## config.mk

```make
export PLATFORM = asap7
export DESIGN_NAME = byte_tx_shifter
export DESIGN_NICKNAME = d
export VERILOG_FILES = /design/src/rtl/byte_tx_shifter.sv
export SDC_FILE = /design/constraint.sdc
export NUM_CORES = 1
export LEC_CHECK = 0
export BUFFER_PORTS_ARGS = -buffer_cell BUFx2_ASAP7_75t_R
export CORE_AREA = 1 1 6.5 6.7
export CORNER = TC
export DETAILED_ROUTE_END_ITERATION = 8
export DIE_AREA = 0 0 7.5 7.7
export PLACE_DENSITY = 0.71
export RECOVER_POWER = 50
export SETUP_SLACK_MARGIN = 10.0
export SYNTH_ARGS = -nofsm -noshare
export SYNTH_HDL_FRONTEND = slang
export SYNTH_SLANG_ARGS = --single-unit
```

## constraint.sdc

```tcl
# times in ps, capacitances in fF
create_clock -name clk -period 230 [get_ports clk]
set_clock_uncertainty 10 [all_clocks]
set_input_delay 34.5 -clock clk [delete_from_list [all_inputs] [get_ports clk]]
set_output_delay 34.5 -clock clk [all_outputs]
set_load 1 [all_outputs]
```

## src/rtl/byte_tx_shifter.sv

```systemverilog
// Byte transmitter for an open-drain serial bus: shifts a byte out on SCL
// falling strobes, then samples the receiver's ACK on an SCL rising strobe.
module byte_tx_shifter #(
  parameter int MSB_FIRST = 1
) (
  input  logic       clk,
  input  logic       rst,
  input  logic [7:0] data_in,
  input  logic       load,
  input  logic       scl_fall,
  input  logic       scl_rise,
  input  logic       abort,
  input  logic       sda_in,
  output logic       sda_out,
  output logic       busy,
  output logic       byte_done,
  output logic       ack_received
);

  typedef enum logic [1:0] {
    IDLE  = 2'd0,
    SHIFT = 2'd1,
    ACK   = 2'd2,
    DONE  = 2'd3
  } state_t;

  state_t     state, state_nxt;
  logic [7:0] shreg, shreg_nxt;
  logic [2:0] bit_cnt, bit_cnt_nxt;
  logic       ack_nxt;

  function automatic logic head_bit(input logic [7:0] r);
    return (MSB_FIRST != 0) ? r[7] : r[0];
  endfunction

  // Move the next bit into the head position; vacated bits read as released.
  function automatic logic [7:0] shift_one(input logic [7:0] r);
    return (MSB_FIRST != 0) ? {r[6:0], 1'b1} : {1'b1, r[7:1]};
  endfunction

  always_ff @(posedge clk) begin
    if (rst) begin
      state        <= IDLE;
      shreg        <= 8'hFF;
      bit_cnt      <= 3'd0;
      ack_received <= 1'b0;
    end else begin
      state        <= state_nxt;
      shreg        <= shreg_nxt;
      bit_cnt      <= bit_cnt_nxt;
      ack_received <= ack_nxt;
    end
  end

  always_comb begin
    state_nxt   = state;
    shreg_nxt   = shreg;
    bit_cnt_nxt = bit_cnt;
    ack_nxt     = ack_received;
    case (state)
      IDLE: begin
        if (load && !abort) begin
          shreg_nxt   = data_in;
          bit_cnt_nxt = 3'd0;
          ack_nxt     = 1'b0;
          state_nxt   = SHIFT;
        end
      end
      SHIFT: begin
        if (abort) begin
          state_nxt = IDLE;
        end else if (scl_fall) begin
          if (bit_cnt == 3'd7) begin
            state_nxt = ACK;
          end else begin
            shreg_nxt   = shift_one(shreg);
            bit_cnt_nxt = bit_cnt + 3'd1;
          end
        end
      end
      ACK: begin
        if (abort) begin
          state_nxt = IDLE;
        end else if (scl_rise) begin
          ack_nxt   = ~sda_in;
          state_nxt = DONE;
        end
      end
      DONE: begin
        state_nxt = IDLE;
      end
      default: begin
        state_nxt = IDLE;
      end
    endcase
  end

  assign sda_out   = (state == SHIFT) ? head_bit(shreg) : 1'b1;
  assign busy      = (state != IDLE);
  assign byte_done = (state == DONE);

endmodule

```

; Word-level counts from Yosys, hierarchy flattened
; Index checks and enable logic that the tools add are counted.
[word_totals]
regBits = 14
output_inout_bits = 4
[op_classes]
n_bitwise = 1
addsub = 1
reduce_logical = 9
n_eq_ne = 13
n_mux = 22
[op_table]
columns = operator, n
row1 = $mux W8, 4
row2 = $pmux W8 S2, 1
row3 = $mux W2, 6
row4 = $mux W3, 4
row5 = $ne A2 B2 Y1 const B, 6
row6 = $ne A3 B3 Y1 const B, 3
row7 = $pmux W2 S4, 1
row8 = $reduce_and A4 Y1, 2
row9 = $pmux W3 S2, 1
row10 = $reduce_bool A2 Y1, 3
row11 = $reduce_and A5 Y1, 1
row12 = $eq A2 B2 Y1 const B, 2
row13 = $mux W1, 4
row14 = $add A3 B1 Y3 const B, 1
row15 = $eq A3 B3 Y1 const B, 1
row16 = $eq A2 B1 Y1 const B, 1
row17 = $logic_not A2 Y1, 1
row18 = $pmux W1 S2, 1
row19 = $logic_and A1 B1 Y1, 1
row20 = $logic_not A1 Y1, 1
row21 = $not A1 Y1, 1

; Logic depth before layout (Yosys ltp)
; Gate-level depths: netlist of the first run.
[logic_depth]
word_depth = 5
mapped_depth = 6

; Worst setup path before layout of the first run
; OpenSTA, ideal clock, no wires.
[synth_path]
kind = flip-flop to flip-flop
start = register bit_cnt[0]
end = register shreg[1]
n_path_buf = 1
slack_ps = -7.6
path_stages_with_launch = 6
t_required_ps = 213.8
arrival_time_ps = 221.4
setup_ps = 6.2
cell_sequence = DFFHQNx1 -> OR3x1 -> AND5x2 -> BUFx6f -> OR4x1 -> OA31x2
[synth_between]
elab_chain_cells = 3
[synth_rtl]
columns = element, line_no
row1 = from (decl), 29  ; logic [2:0] bit_cnt, bit_cnt_nxt;
row2 = from (signal assigned), 50  ; bit_cnt <= bit_cnt_nxt;
row3 = $eq A3 B3 Y1, 73  ; if (bit_cnt == 3'd7) begin
row4 = $ne A2 B2 Y1 (no source line), -
row5 = $reduce_and A5 Y1 (no source line), -
row6 = to (signal assigned), 49  ; shreg <= shreg_nxt;
row7 = to (decl), 28  ; logic [7:0] shreg, shreg_nxt;
; No other way between the ends.
; A chain may end at the register's enable or synchronous reset.

; Worst setup path after layout of the first run
[layout_path]
start = register state[0]
end = output port sda_out
[layout_between]
elab_chain_cells = 2
[layout_rtl]
columns = element, line_no
row1 = from (decl), 27  ; state_t state, state_nxt;
row2 = from (signal assigned), 48  ; state <= state_nxt;
row3 = $eq A2 B1 Y1, 98  ; assign sda_out = (state == SHIFT) ? head_bit(shreg) : 1'b1;
row4 = $mux W1, 98
row5 = to (decl), 14  ; output logic sda_out,
; No other way between the ends.

==> impl_metrics.py, run 1 <==
metrics = {
    "synthesis": {
        "synth_cell_types": 24,
        "synth_nets": 118,
        "async_flop_share_pct": 0,
        "synth_area_um2": 12.8,
        "synth.most_common_cell": "INVx1",
        "synth_area_leader_cell": "DFFHQNx1",
        "syn_inst": 103,
        "ys_seq_area_share_pct": 31.9,
        "yosysTopAreaCellShare_pct": 31.9,
        "synthFlopType": "DFFHQNx1",
        "synthTopCellsByArea": "DFFHQNx1, OA31x2, AO21x1, AND3x1, OR4x1",
        "avgSynthCellArea_um2": 0.124,
        "yosys_warnings": 1,
        "synth_commonest_cells": "INVx1, DFFHQNx1, AO21x1, AND3x1, OR4x1",
        "ys_ff_latch": 14,
    },
    "die": {
        "io_pins": 19,
        "die_width_um": 7.50,
        "die-area_um2": 57.8,
        "num_rows": 20,
        "design.core.area_um2": 29.5,
        "start_util_pct": 43.4,
        "die_h_um": 7.70,
    },
    "cts": {
        "cts_tree": "built",
        "ctsHoldBuffers": 0,
        "clkLatencyLatePin_ps": 43,
        "clock_sinks": 14,
        "ctsRootBufferMaster": "BUFx2",
        "clkTransAtPathRegs_ps": 27,
        "cts_buffer_depth": 2,
        "htreeDepth": 1,
        "numCtsBuffers": 3,
    },
    "route": {
        "final_antenna_net_count": 0,
        "dr.pass1.iters": 2,
        "vias": 1132,
        "drt-total-wl_um": 294,
        "wl_per_cell_um": 1.64,
        "drtIter0Drc": 33,
        "viasPerCell": 6.32,
        "drc": 0,
    },
    "critical_path": {
        "cp-startpoint": "state[0]",
        "cp.buffers_inverters": 2,
        "rr_endpoint": "bit_cnt[1]",
        "worstSetupStartpointType": "register",
        "rrSetupSlack_ps": 1,
        "critPathMaxStageDelay_ps": 61,
        "cp.arrival_ps": 186,
        "crit_slowest_cell": "DFFHQNx1",
        "r2r_cells": 5,
        "required_ps": 186,
        "r2r-start": "state[0]",
        "worstPathCellList": "BUFx3 -> OR3x1 -> BUFx3",
        "crit_path_frequent_cell": "BUFx3",
        "critPathMaxFanout": 4,
        "path_class": "reg -> out",
        "crit_family": "flip-flops",
        "end_kind": "output port",
    },
    "cells_and_area": {
        "fin_nets": 155,
        "antenna_cells": 0,
        "design_area_um2": 17.9,
        "drive_gt1_share_pct": 43.9,
        "area_growth_pct": 40.4,
        "final_util_pct": 60.9,
        "fin_cells": 179,
    },
    "outcome": {
        "status": "finished, violations left",
        "violations": "negative setup slack",
    },
    "place": {
        "dpl-instance-area_um2": 15.5,
        "post-dp-hpwl_um": 190,
        "gp_congestion": 0.462,
        "dp.cells": 163,
        "io_buffers": 18,
        "dp_slack_ps": 0.939,
    },
    "sta": {
        "setup_tns_ps": -0.0461,
        "report.final.hold_viol_count": 0,
        "fin_hold_ws_ps": 12.3,
        "setup_ws_ps": -0.0461,
        "setup_viol": 1,
        "max_freq_mhz": 4350,
        "period_needed_ps": 230,
        "grt_setup_unrepaired": "yes",
        "fin_crit_sh_pct": 100,
        "max_slew_margin_pct": 85.1,
        "worst_slew_pin_slew_ps": 47.6,
        "slew_violations": 0,
    },
    "power_and_ir_drop": {
        "powerDensity_mw_per_mm2": 9480,
        "ir_drop_mv": 4.97,
        "fin_total_pwr_mw": 0.170,
        "p_leak_nw": 17.3,
    },
    "global_route": {
        "grt_overflow": 0,
        "grt_max_degree": 17,
        "grt_usage_pct": 6.00,
        "grt_pass1_wl_um": 451,
        "grt_pass1_vias": 1070,
    },
    "hold_path": {
        "min_from": "rst",
        "min_path_cells": 3,
        "hp-class": "in -> reg",
        "holdPathEnd": "bit_cnt[2]",
    },
    "job": {
        "maxCapViolations": 0,
    },
}
-- flip-flops by register name (all words and copies together), names as in the netlist --
signal        count
ack_received      1
shreg             8
state             2
bit_cnt           3
-- metal layers --
layer  vias to the layer above  wire length, µm  track usage, %
M7                           -                0               0
M6                           0                0               0
M5                           0               19            3.26
M4                          18               24            2.05
M3                          81              146            11.8
M2                         590              103            12.2
M1                         443                -               -
-- final cells by class --
class | instances | area, µm²
clock buffers | 4 | 0.335
fillers | 166 | 11.5
multi-input cells | 68 | 8.08
repair buffers | 36 | 3.44
well taps | 40 | 1.17
flip-flops and latches | 14 | 4.08
inverters | 17 | 0.846
-- worst min-delay path: stages --
cell	delay, ps
BUFx2	20
OR3x1	19
OAI21x1	8
-- power by group --
part / switching (mW) / internal, mW
logic: 0.0224 / 0.0231
clock network: 0.0247 / 0.0213
registers: 0.00143 / 0.0771
total: 0.0485 / 0.122
-- worst max path at each step --
| stage | end | cells after the start | slack, ps |
|---|---|---|---|
| 2_1_floorplan | bit_cnt[1] | 5 | -2 |
| 5_1_grt | sda_out | 3 | -6 |
| 6_report | sda_out | 3 | -0.05 |
| 4_1_cts | sda_out | 3 | -0.7 |
| 3_5_place_dp | shreg[1] | 4 | 0.9 |
| 3_3_place_gp | shreg[1] | 4 | 7 |
-- kinds of logic (layout without fill, tap and decap cells) --
kind of cell / Yosys count / after routing / share of synthesized area, %
compound gates: 24 / 24 / 25.4
buf+inv: 24 / 57 / 11.1
flops: 14 / 14 / 31.9
simple gates: 41 / 44 / 31.6
-- layout by cell type (no fill, tap or decap) --
master,n
AO32x1,1
INVx5,1
AO21x1,12
DFFHQNx1,14
INVx1,15
AND2x2,1
BUFx12f,2
OR2x2,1
INVx4,1
NAND2x2,2
BUFx3,15
NOR2x1,2
BUFx6f,3
NAND2x1,3
OR4x1,8
AOI211x1,1
AND5x2,2
AND4x1,3
AO221x1,1
BUFx2,19
AND3x1,11
BUFx4f,1
AND4x2,2
OR3x1,5
NOR2x2,4
OAI21x1,2
OA31x2,7
-- timing repair --
action                     CTS  global route
pin swaps                    6            11
setup buffers                5             3
setup endpoints to repair   11            14
gates resized for setup      7            17
cloned                       1             3
Power figures use the tool's default switching activity.
==> run 2: changes to the inputs <==
--- a/config.mk
+++ b/config.mk
@@ -10,7 +10,7 @@
 export CORNER = TC
 export DETAILED_ROUTE_END_ITERATION = 8
 export DIE_AREA = 0 0 7.5 7.7
-export PLACE_DENSITY = 0.71
+export PLACE_DENSITY = 0.78
 export RECOVER_POWER = 50
 export SETUP_SLACK_MARGIN = 10.0
 export SYNTH_ARGS = -nofsm -noshare
==> run 2 against run 1 <==
The flow now finishes without violations; non-clock buffer count decreased by 3; wire length shrank 7.5%; critical path type unchanged; utilization down 3.6 points; sequential share of layout area is 1.4 points higher; largest cell class unchanged.
==> impl_metrics.py, run 2 (synthesis results as in run 1) <==
metrics = {
    "outcome": {
        "status": "complete, no violations",
    },
    "cts": {
        "clkTransAtPathRegs_ps": 22,
        "numCtsBuffers": 3,
        "clkLatencyLatePin_ps": 41,
        "cts_tree": "built",
        "ctsRootBufferMaster": "BUFx2",
        "cts_buffer_depth": 2,
        "clock_sinks": 14,
        "htreeDepth": 1,
    },
    "cells_and_area": {
        "fillers": 162,
        "seq_area_um2": 4.08,
        "area_growth_pct": 32.2,
        "drive_gt1_share_pct": 38.8,
        "design_area_um2": 16.9,
        "fin_nets": 151,
        "antenna_cells": 0,
        "layout_common_cells": "BUFx2, INVx1, DFFHQNx1, BUFx3, AO21x1",
        "final_common_cell": "BUFx2",
        "fin_cells": 174,
        "largest_register_ffs": 8,
        "multi_input_area_um2": 7.61,
        "top_regs": "shreg x8, bit_cnt x3, state x2",
        "regMostFlops": "shreg",
        "final_util_pct": 57.4,
    },
    "die": {
        "num_rows": 20,
        "die-area_um2": 57.8,
        "start_util_pct": 43.4,
        "die_width_um": 7.50,
        "design.core.area_um2": 29.5,
        "io_pins": 19,
        "die_h_um": 7.70,
    },
    "sta": {
        "period_needed_ps": 227,
        "max_slew_margin_pct": 79.6,
        "setup_ws_ps": 3.27,
        "report.final.hold_viol_count": 0,
        "max_freq_mhz": 4410,
        "setup_tns_ps": 0,
        "fin_hold_ws_ps": 15.9,
        "fin_crit_sh_pct": 98.6,
        "grt_setup_unrepaired": "yes",
        "setup_viol": 0,
        "worst_slew_pin_slew_ps": 65.4,
        "slew_violations": 0,
    },
    "power_and_ir_drop": {
        "switchingPower_mw": 0.0431,
        "p_leak_nw": 15.7,
        "clockPowerShare_pct": 22.5,
        "pwr-share-seq_pct": 51.0,
        "fin_total_pwr_mw": 0.154,
        "pwr-share-comb_pct": 26.5,
        "sw_frac_of_total_pct": 28.0,
        "ir_drop_mv": 4.72,
        "powerDensity_mw_per_mm2": 9140,
        "p_int_mw": 0.111,
    },
    "critical_path": {
        "crit_path_frequent_cell": "BUFx3",
        "r2r-start": "state[1]",
        "worstPathCellList": "BUFx3 -> OR3x1 -> BUFx3",
        "path_class": "reg -> out",
        "end_kind": "output port",
        "r2r_cells": 4,
        "required_ps": 186,
        "rr_endpoint": "bit_cnt[1]",
        "crit_end": "sda_out",
        "crit_slowest_cell": "DFFHQNx1",
        "cp-startpoint": "state[0]",
        "critPathMaxFanout": 4,
        "worstSetupStartpointType": "register",
        "rrSetupSlack_ps": 4,
        "cp.arrival_ps": 182,
        "critPathMaxStageDelay_ps": 64,
    },
    "route": {
        "drt-total-wl_um": 272,
        "viasPerCell": 6.03,
        "drc": 0,
        "final_antenna_net_count": 0,
        "vias": 1049,
        "wl_per_cell_um": 1.56,
        "dr.pass1.iters": 4,
        "drtIter0Drc": 45,
    },
    "global_route": {
        "grt_max_degree": 16,
        "grt_overflow": 0,
        "grt_usage_pct": 6.17,
        "grt_pass1_vias": 1036,
        "grt_pass1_wl_um": 456,
    },
    "place": {
        "dp_slack_ps": 1.00,
        "dpl-instance-area_um2": 15.4,
        "gp_congestion": 0.478,
        "io_buffers": 18,
        "dp.cells": 163,
        "post-dp-hpwl_um": 188,
    },
    "job": {
        "maxCapViolations": 0,
    },
    "hold_path": {
        "hp-class": "in -> reg",
    },
}
[run 2: how the worst min path moves through the flow]
stage | start | end | slack [ps] | cells past startpoint
after floorplan | rst | state[0] | 40 | 2
after detailed placement | ack_received | ack_received | 49 | 1
after global routing | data_in[0] | shreg[0] | 15 | 4
after CTS | data_in[0] | shreg[0] | 17 | 4
after global placement | ack_received | ack_received | 48 | 1
final | data_in[0] | shreg[0] | 16 | 4
[run 2: repair_timing]
action	CTS	global route
cloned	2	0
gates resized for setup	12	4
pin swaps	2	2
endpoints found under the setup margin	12	16
setup buffers	5	1
hold buffers	0	0
[run 2: power groups by stage]
stage          registers, mW  clock network, mW  logic, mW
6_report              0.0787             0.0347     0.0409
3_3_place_gp          0.0816                  0     0.0372
3_5_place_dp          0.0817                  0     0.0378
4_1_cts               0.0787             0.0358     0.0404
5_1_grt               0.0789             0.0380     0.0427
2_1_floorplan         0.0815                  0     0.0291
[run 2: area by class of cell]
| type | instances | share of cell area [%] |
|---|---|---|
| clock buffers | 3 | 1.29 |
| inverters | 17 | 4.75 |
| well taps | 40 | 6.90 |
| repair buffers | 33 | 17.9 |
| multi-input cells | 67 | 45.0 |
| flip-flops and latches | 14 | 24.2 |
[run 2: per-layer routing]
| layer | routed length, µm | track usage (%) | part of all wire, % |
|---|---|---|---|
| M2 | 106 | 12.4 | 39 |
| M3 | 134 | 12.8 | 49 |
| M4 | 19 | 2.26 | 7.0 |
| M5 | 12 | 2.59 | 4.4 |
| M6 | 0 | 0 | 0 |
| M7 | 0 | 0 | 0 |
[run 2: critical path, delay by kind of cell, from the launching register on]
kind / cells / cell delay, ps
buffers and inverters: 2 / 49
flip-flops: 1 / 64
AND/OR/NAND/NOR: 1 / 28
==> run 3: changes to the inputs <==
--- a/config.mk
+++ b/config.mk
@@ -5,12 +5,12 @@
 export SDC_FILE = /design/constraint.sdc
 export NUM_CORES = 1
 export LEC_CHECK = 0
-export BUFFER_PORTS_ARGS = -buffer_cell BUFx2_ASAP7_75t_R
 export CORE_AREA = 1 1 6.5 6.7
 export CORNER = TC
 export DETAILED_ROUTE_END_ITERATION = 8
 export DIE_AREA = 0 0 7.5 7.7
-export PLACE_DENSITY = 0.78
+export DONT_BUFFER_PORTS = 1
+export PLACE_DENSITY = 0.72
 export RECOVER_POWER = 50
 export SETUP_SLACK_MARGIN = 10.0
 export SYNTH_ARGS = -nofsm -noshare
==> run 3 against run 2 <==
First-iteration DRC count shrank 4.4%; die area did not move; combinational power shrank 15%; critical endpoint is now shreg[3]; largest power group unchanged.
==> impl_metrics.py, run 3 (synthesis results as in run 1) <==
metrics = {
    "cts": {
        "htreeDepth": 1,
        "clkLatencyLatePin_ps": 42,
        "clock_sinks": 14,
        "numCtsBuffers": 3,
        "clkTransAtPathRegs_ps": 28,
        "cts_tree": "built",
        "ctsRootBufferMaster": "BUFx2",
        "cts_buffer_depth": 2,
    },
    "place": {
        "dpl-instance-area_um2": 14.1,
        "gp_congestion": 0.457,
        "dp.cells": 145,
        "post-dp-hpwl_um": 172,
        "io_buffers": 0,
    },
    "cells_and_area": {
        "regMostFlops": "shreg",
        "drive_gt1_share_pct": 30.8,
        "design_area_um2": 15.5,
        "fin_cells": 157,
        "final_common_cell": "INVx1",
        "largest_register_ffs": 8,
        "top_regs": "shreg x8, bit_cnt x3, state x2",
        "fin_nets": 133,
        "layout_common_cells": "INVx1, DFFHQNx1, AO21x1, AND3x1, BUFx3",
        "antenna_cells": 0,
        "area_growth_pct": 21.5,
    },
    "die": {
        "die-area_um2": 57.8,
        "die_h_um": 7.70,
        "design.core.area_um2": 29.5,
        "num_rows": 20,
        "die_width_um": 7.50,
        "start_util_pct": 43.4,
        "io_pins": 19,
    },
    "sta": {
        "setup_viol": 0,
        "report.final.hold_viol_count": 0,
        "worst_slew_pin_slew_ps": 70.0,
        "slew_violations": 0,
        "fin_hold_ws_ps": 2.48,
        "max_freq_mhz": 4600,
        "grt_setup_unrepaired": "yes",
        "max_slew_margin_pct": 78.1,
        "fin_crit_sh_pct": 94.5,
        "period_needed_ps": 217,
    },
    "critical_path": {
        "cp.arrival_ps": 241,
        "critPathMaxFanout": 6,
        "end_kind": "register",
        "rr_endpoint": "shreg[3]",
        "rrSetupSlack_ps": 13,
        "required_ps": 253,
        "worstSetupStartpointType": "register",
        "r2r-start": "bit_cnt[1]",
        "r2r_cells": 4,
        "path_class": "reg -> reg",
    },
    "power_and_ir_drop": {
        "p_leak_nw": 13.3,
        "fin_total_pwr_mw": 0.159,
        "powerDensity_mw_per_mm2": 10200,
        "ir_drop_mv": 4.23,
    },
    "route": {
        "viasPerCell": 6.46,
        "drc": 0,
        "drtIter0Drc": 43,
        "vias": 1015,
        "drt-total-wl_um": 266,
        "wl_per_cell_um": 1.69,
        "dr.pass1.iters": 2,
        "final_antenna_net_count": 0,
    },
    "hold_path": {
        "holdPathEnd": "ack_received",
        "hp-class": "in -> reg",
        "min_from": "scl_rise",
        "min_path_cells": 3,
    },
    "global_route": {
        "grt_pass1_vias": 965,
        "grt_usage_pct": 5.85,
        "grt_overflow": 0,
        "grt_pass1_wl_um": 424,
        "grt_max_degree": 15,
    },
    "outcome": {
        "status": "complete, no violations",
    },
    "job": {
        "maxCapViolations": 0,
    },
}
run 3: worst max path at each step:
stage,from,to,slack (ps),cells past startpoint
after floorplan,bit_cnt[0],bit_cnt[1],-2,5
after global placement,state[0],bit_cnt[1],6,4
after detailed placement,bit_cnt[2],shreg[6],3,4
after CTS,state[1],sda_out,4,3
after global routing,state[1],sda_out,6,3
final,bit_cnt[1],shreg[3],13,4
run 3: layer usage:
layer | vias up | routed length [µm] | global-route usage (%)
M7 | - | 0 | 0
M3 | 77 | 134 | 12.2
M6 | 0 | 0 | 0
M1 | 396 | - | -
M5 | 0 | 14 | 2.22
M4 | 18 | 26 | 2.69
M2 | 524 | 90 | 11.4
run 3: worst max-delay path: stages (launching register included):
cell,delay (ps)
DFFHQNx1,57
OR3x1,42
AND5x2,39
NOR2x2,25
OA31x2,35
run 3: layout make-up:
| cell class | instances | area, µm² |
|---|---|---|
| Timing Repair Buffer | 15 | 1.37 |
| Clock buffer | 4 | 0.335 |
| Tap cell | 40 | 1.17 |
| Inverter | 17 | 0.802 |
| Sequential cell | 14 | 4.08 |
| Fill cell | 155 | 13.9 |
| Multi-Input combinational cell | 67 | 7.79 |
run 3: stage by stage:
step / setup TNS [ps] / worst slack [ps] / util, %
after floorplan: -15.4 / -2.02 / -
after CTS: 0 / 4.14 / 51.7
after detailed placement: 0 / 2.98 / 48.0
after global routing: 0 / 6.22 / 52.8
final: 0 / 12.7 / 52.8
after global placement: 0 / 5.74 / 48.0
run 3: repair_timing:
action / CTS / global route
hold buffers: 2 / 0
setup buffers: 1 / 3
pin swaps: 1 / 13
endpoints found under the setup margin: 10 / 10
gates resized for setup: 4 / 3
cloned: 2 / 0
endpoints found under the hold margin: 14 / 0
run 3: power breakdown:
group | total, mW | switching, mW | internal (mW)
Clock | 0.0458 | 0.0245 | 0.0213
Sequential | 0.0786 | 0.00143 | 0.0771
Combinational | 0.0347 | 0.0185 | 0.0162
Total | 0.159 | 0.0444 | 0.115
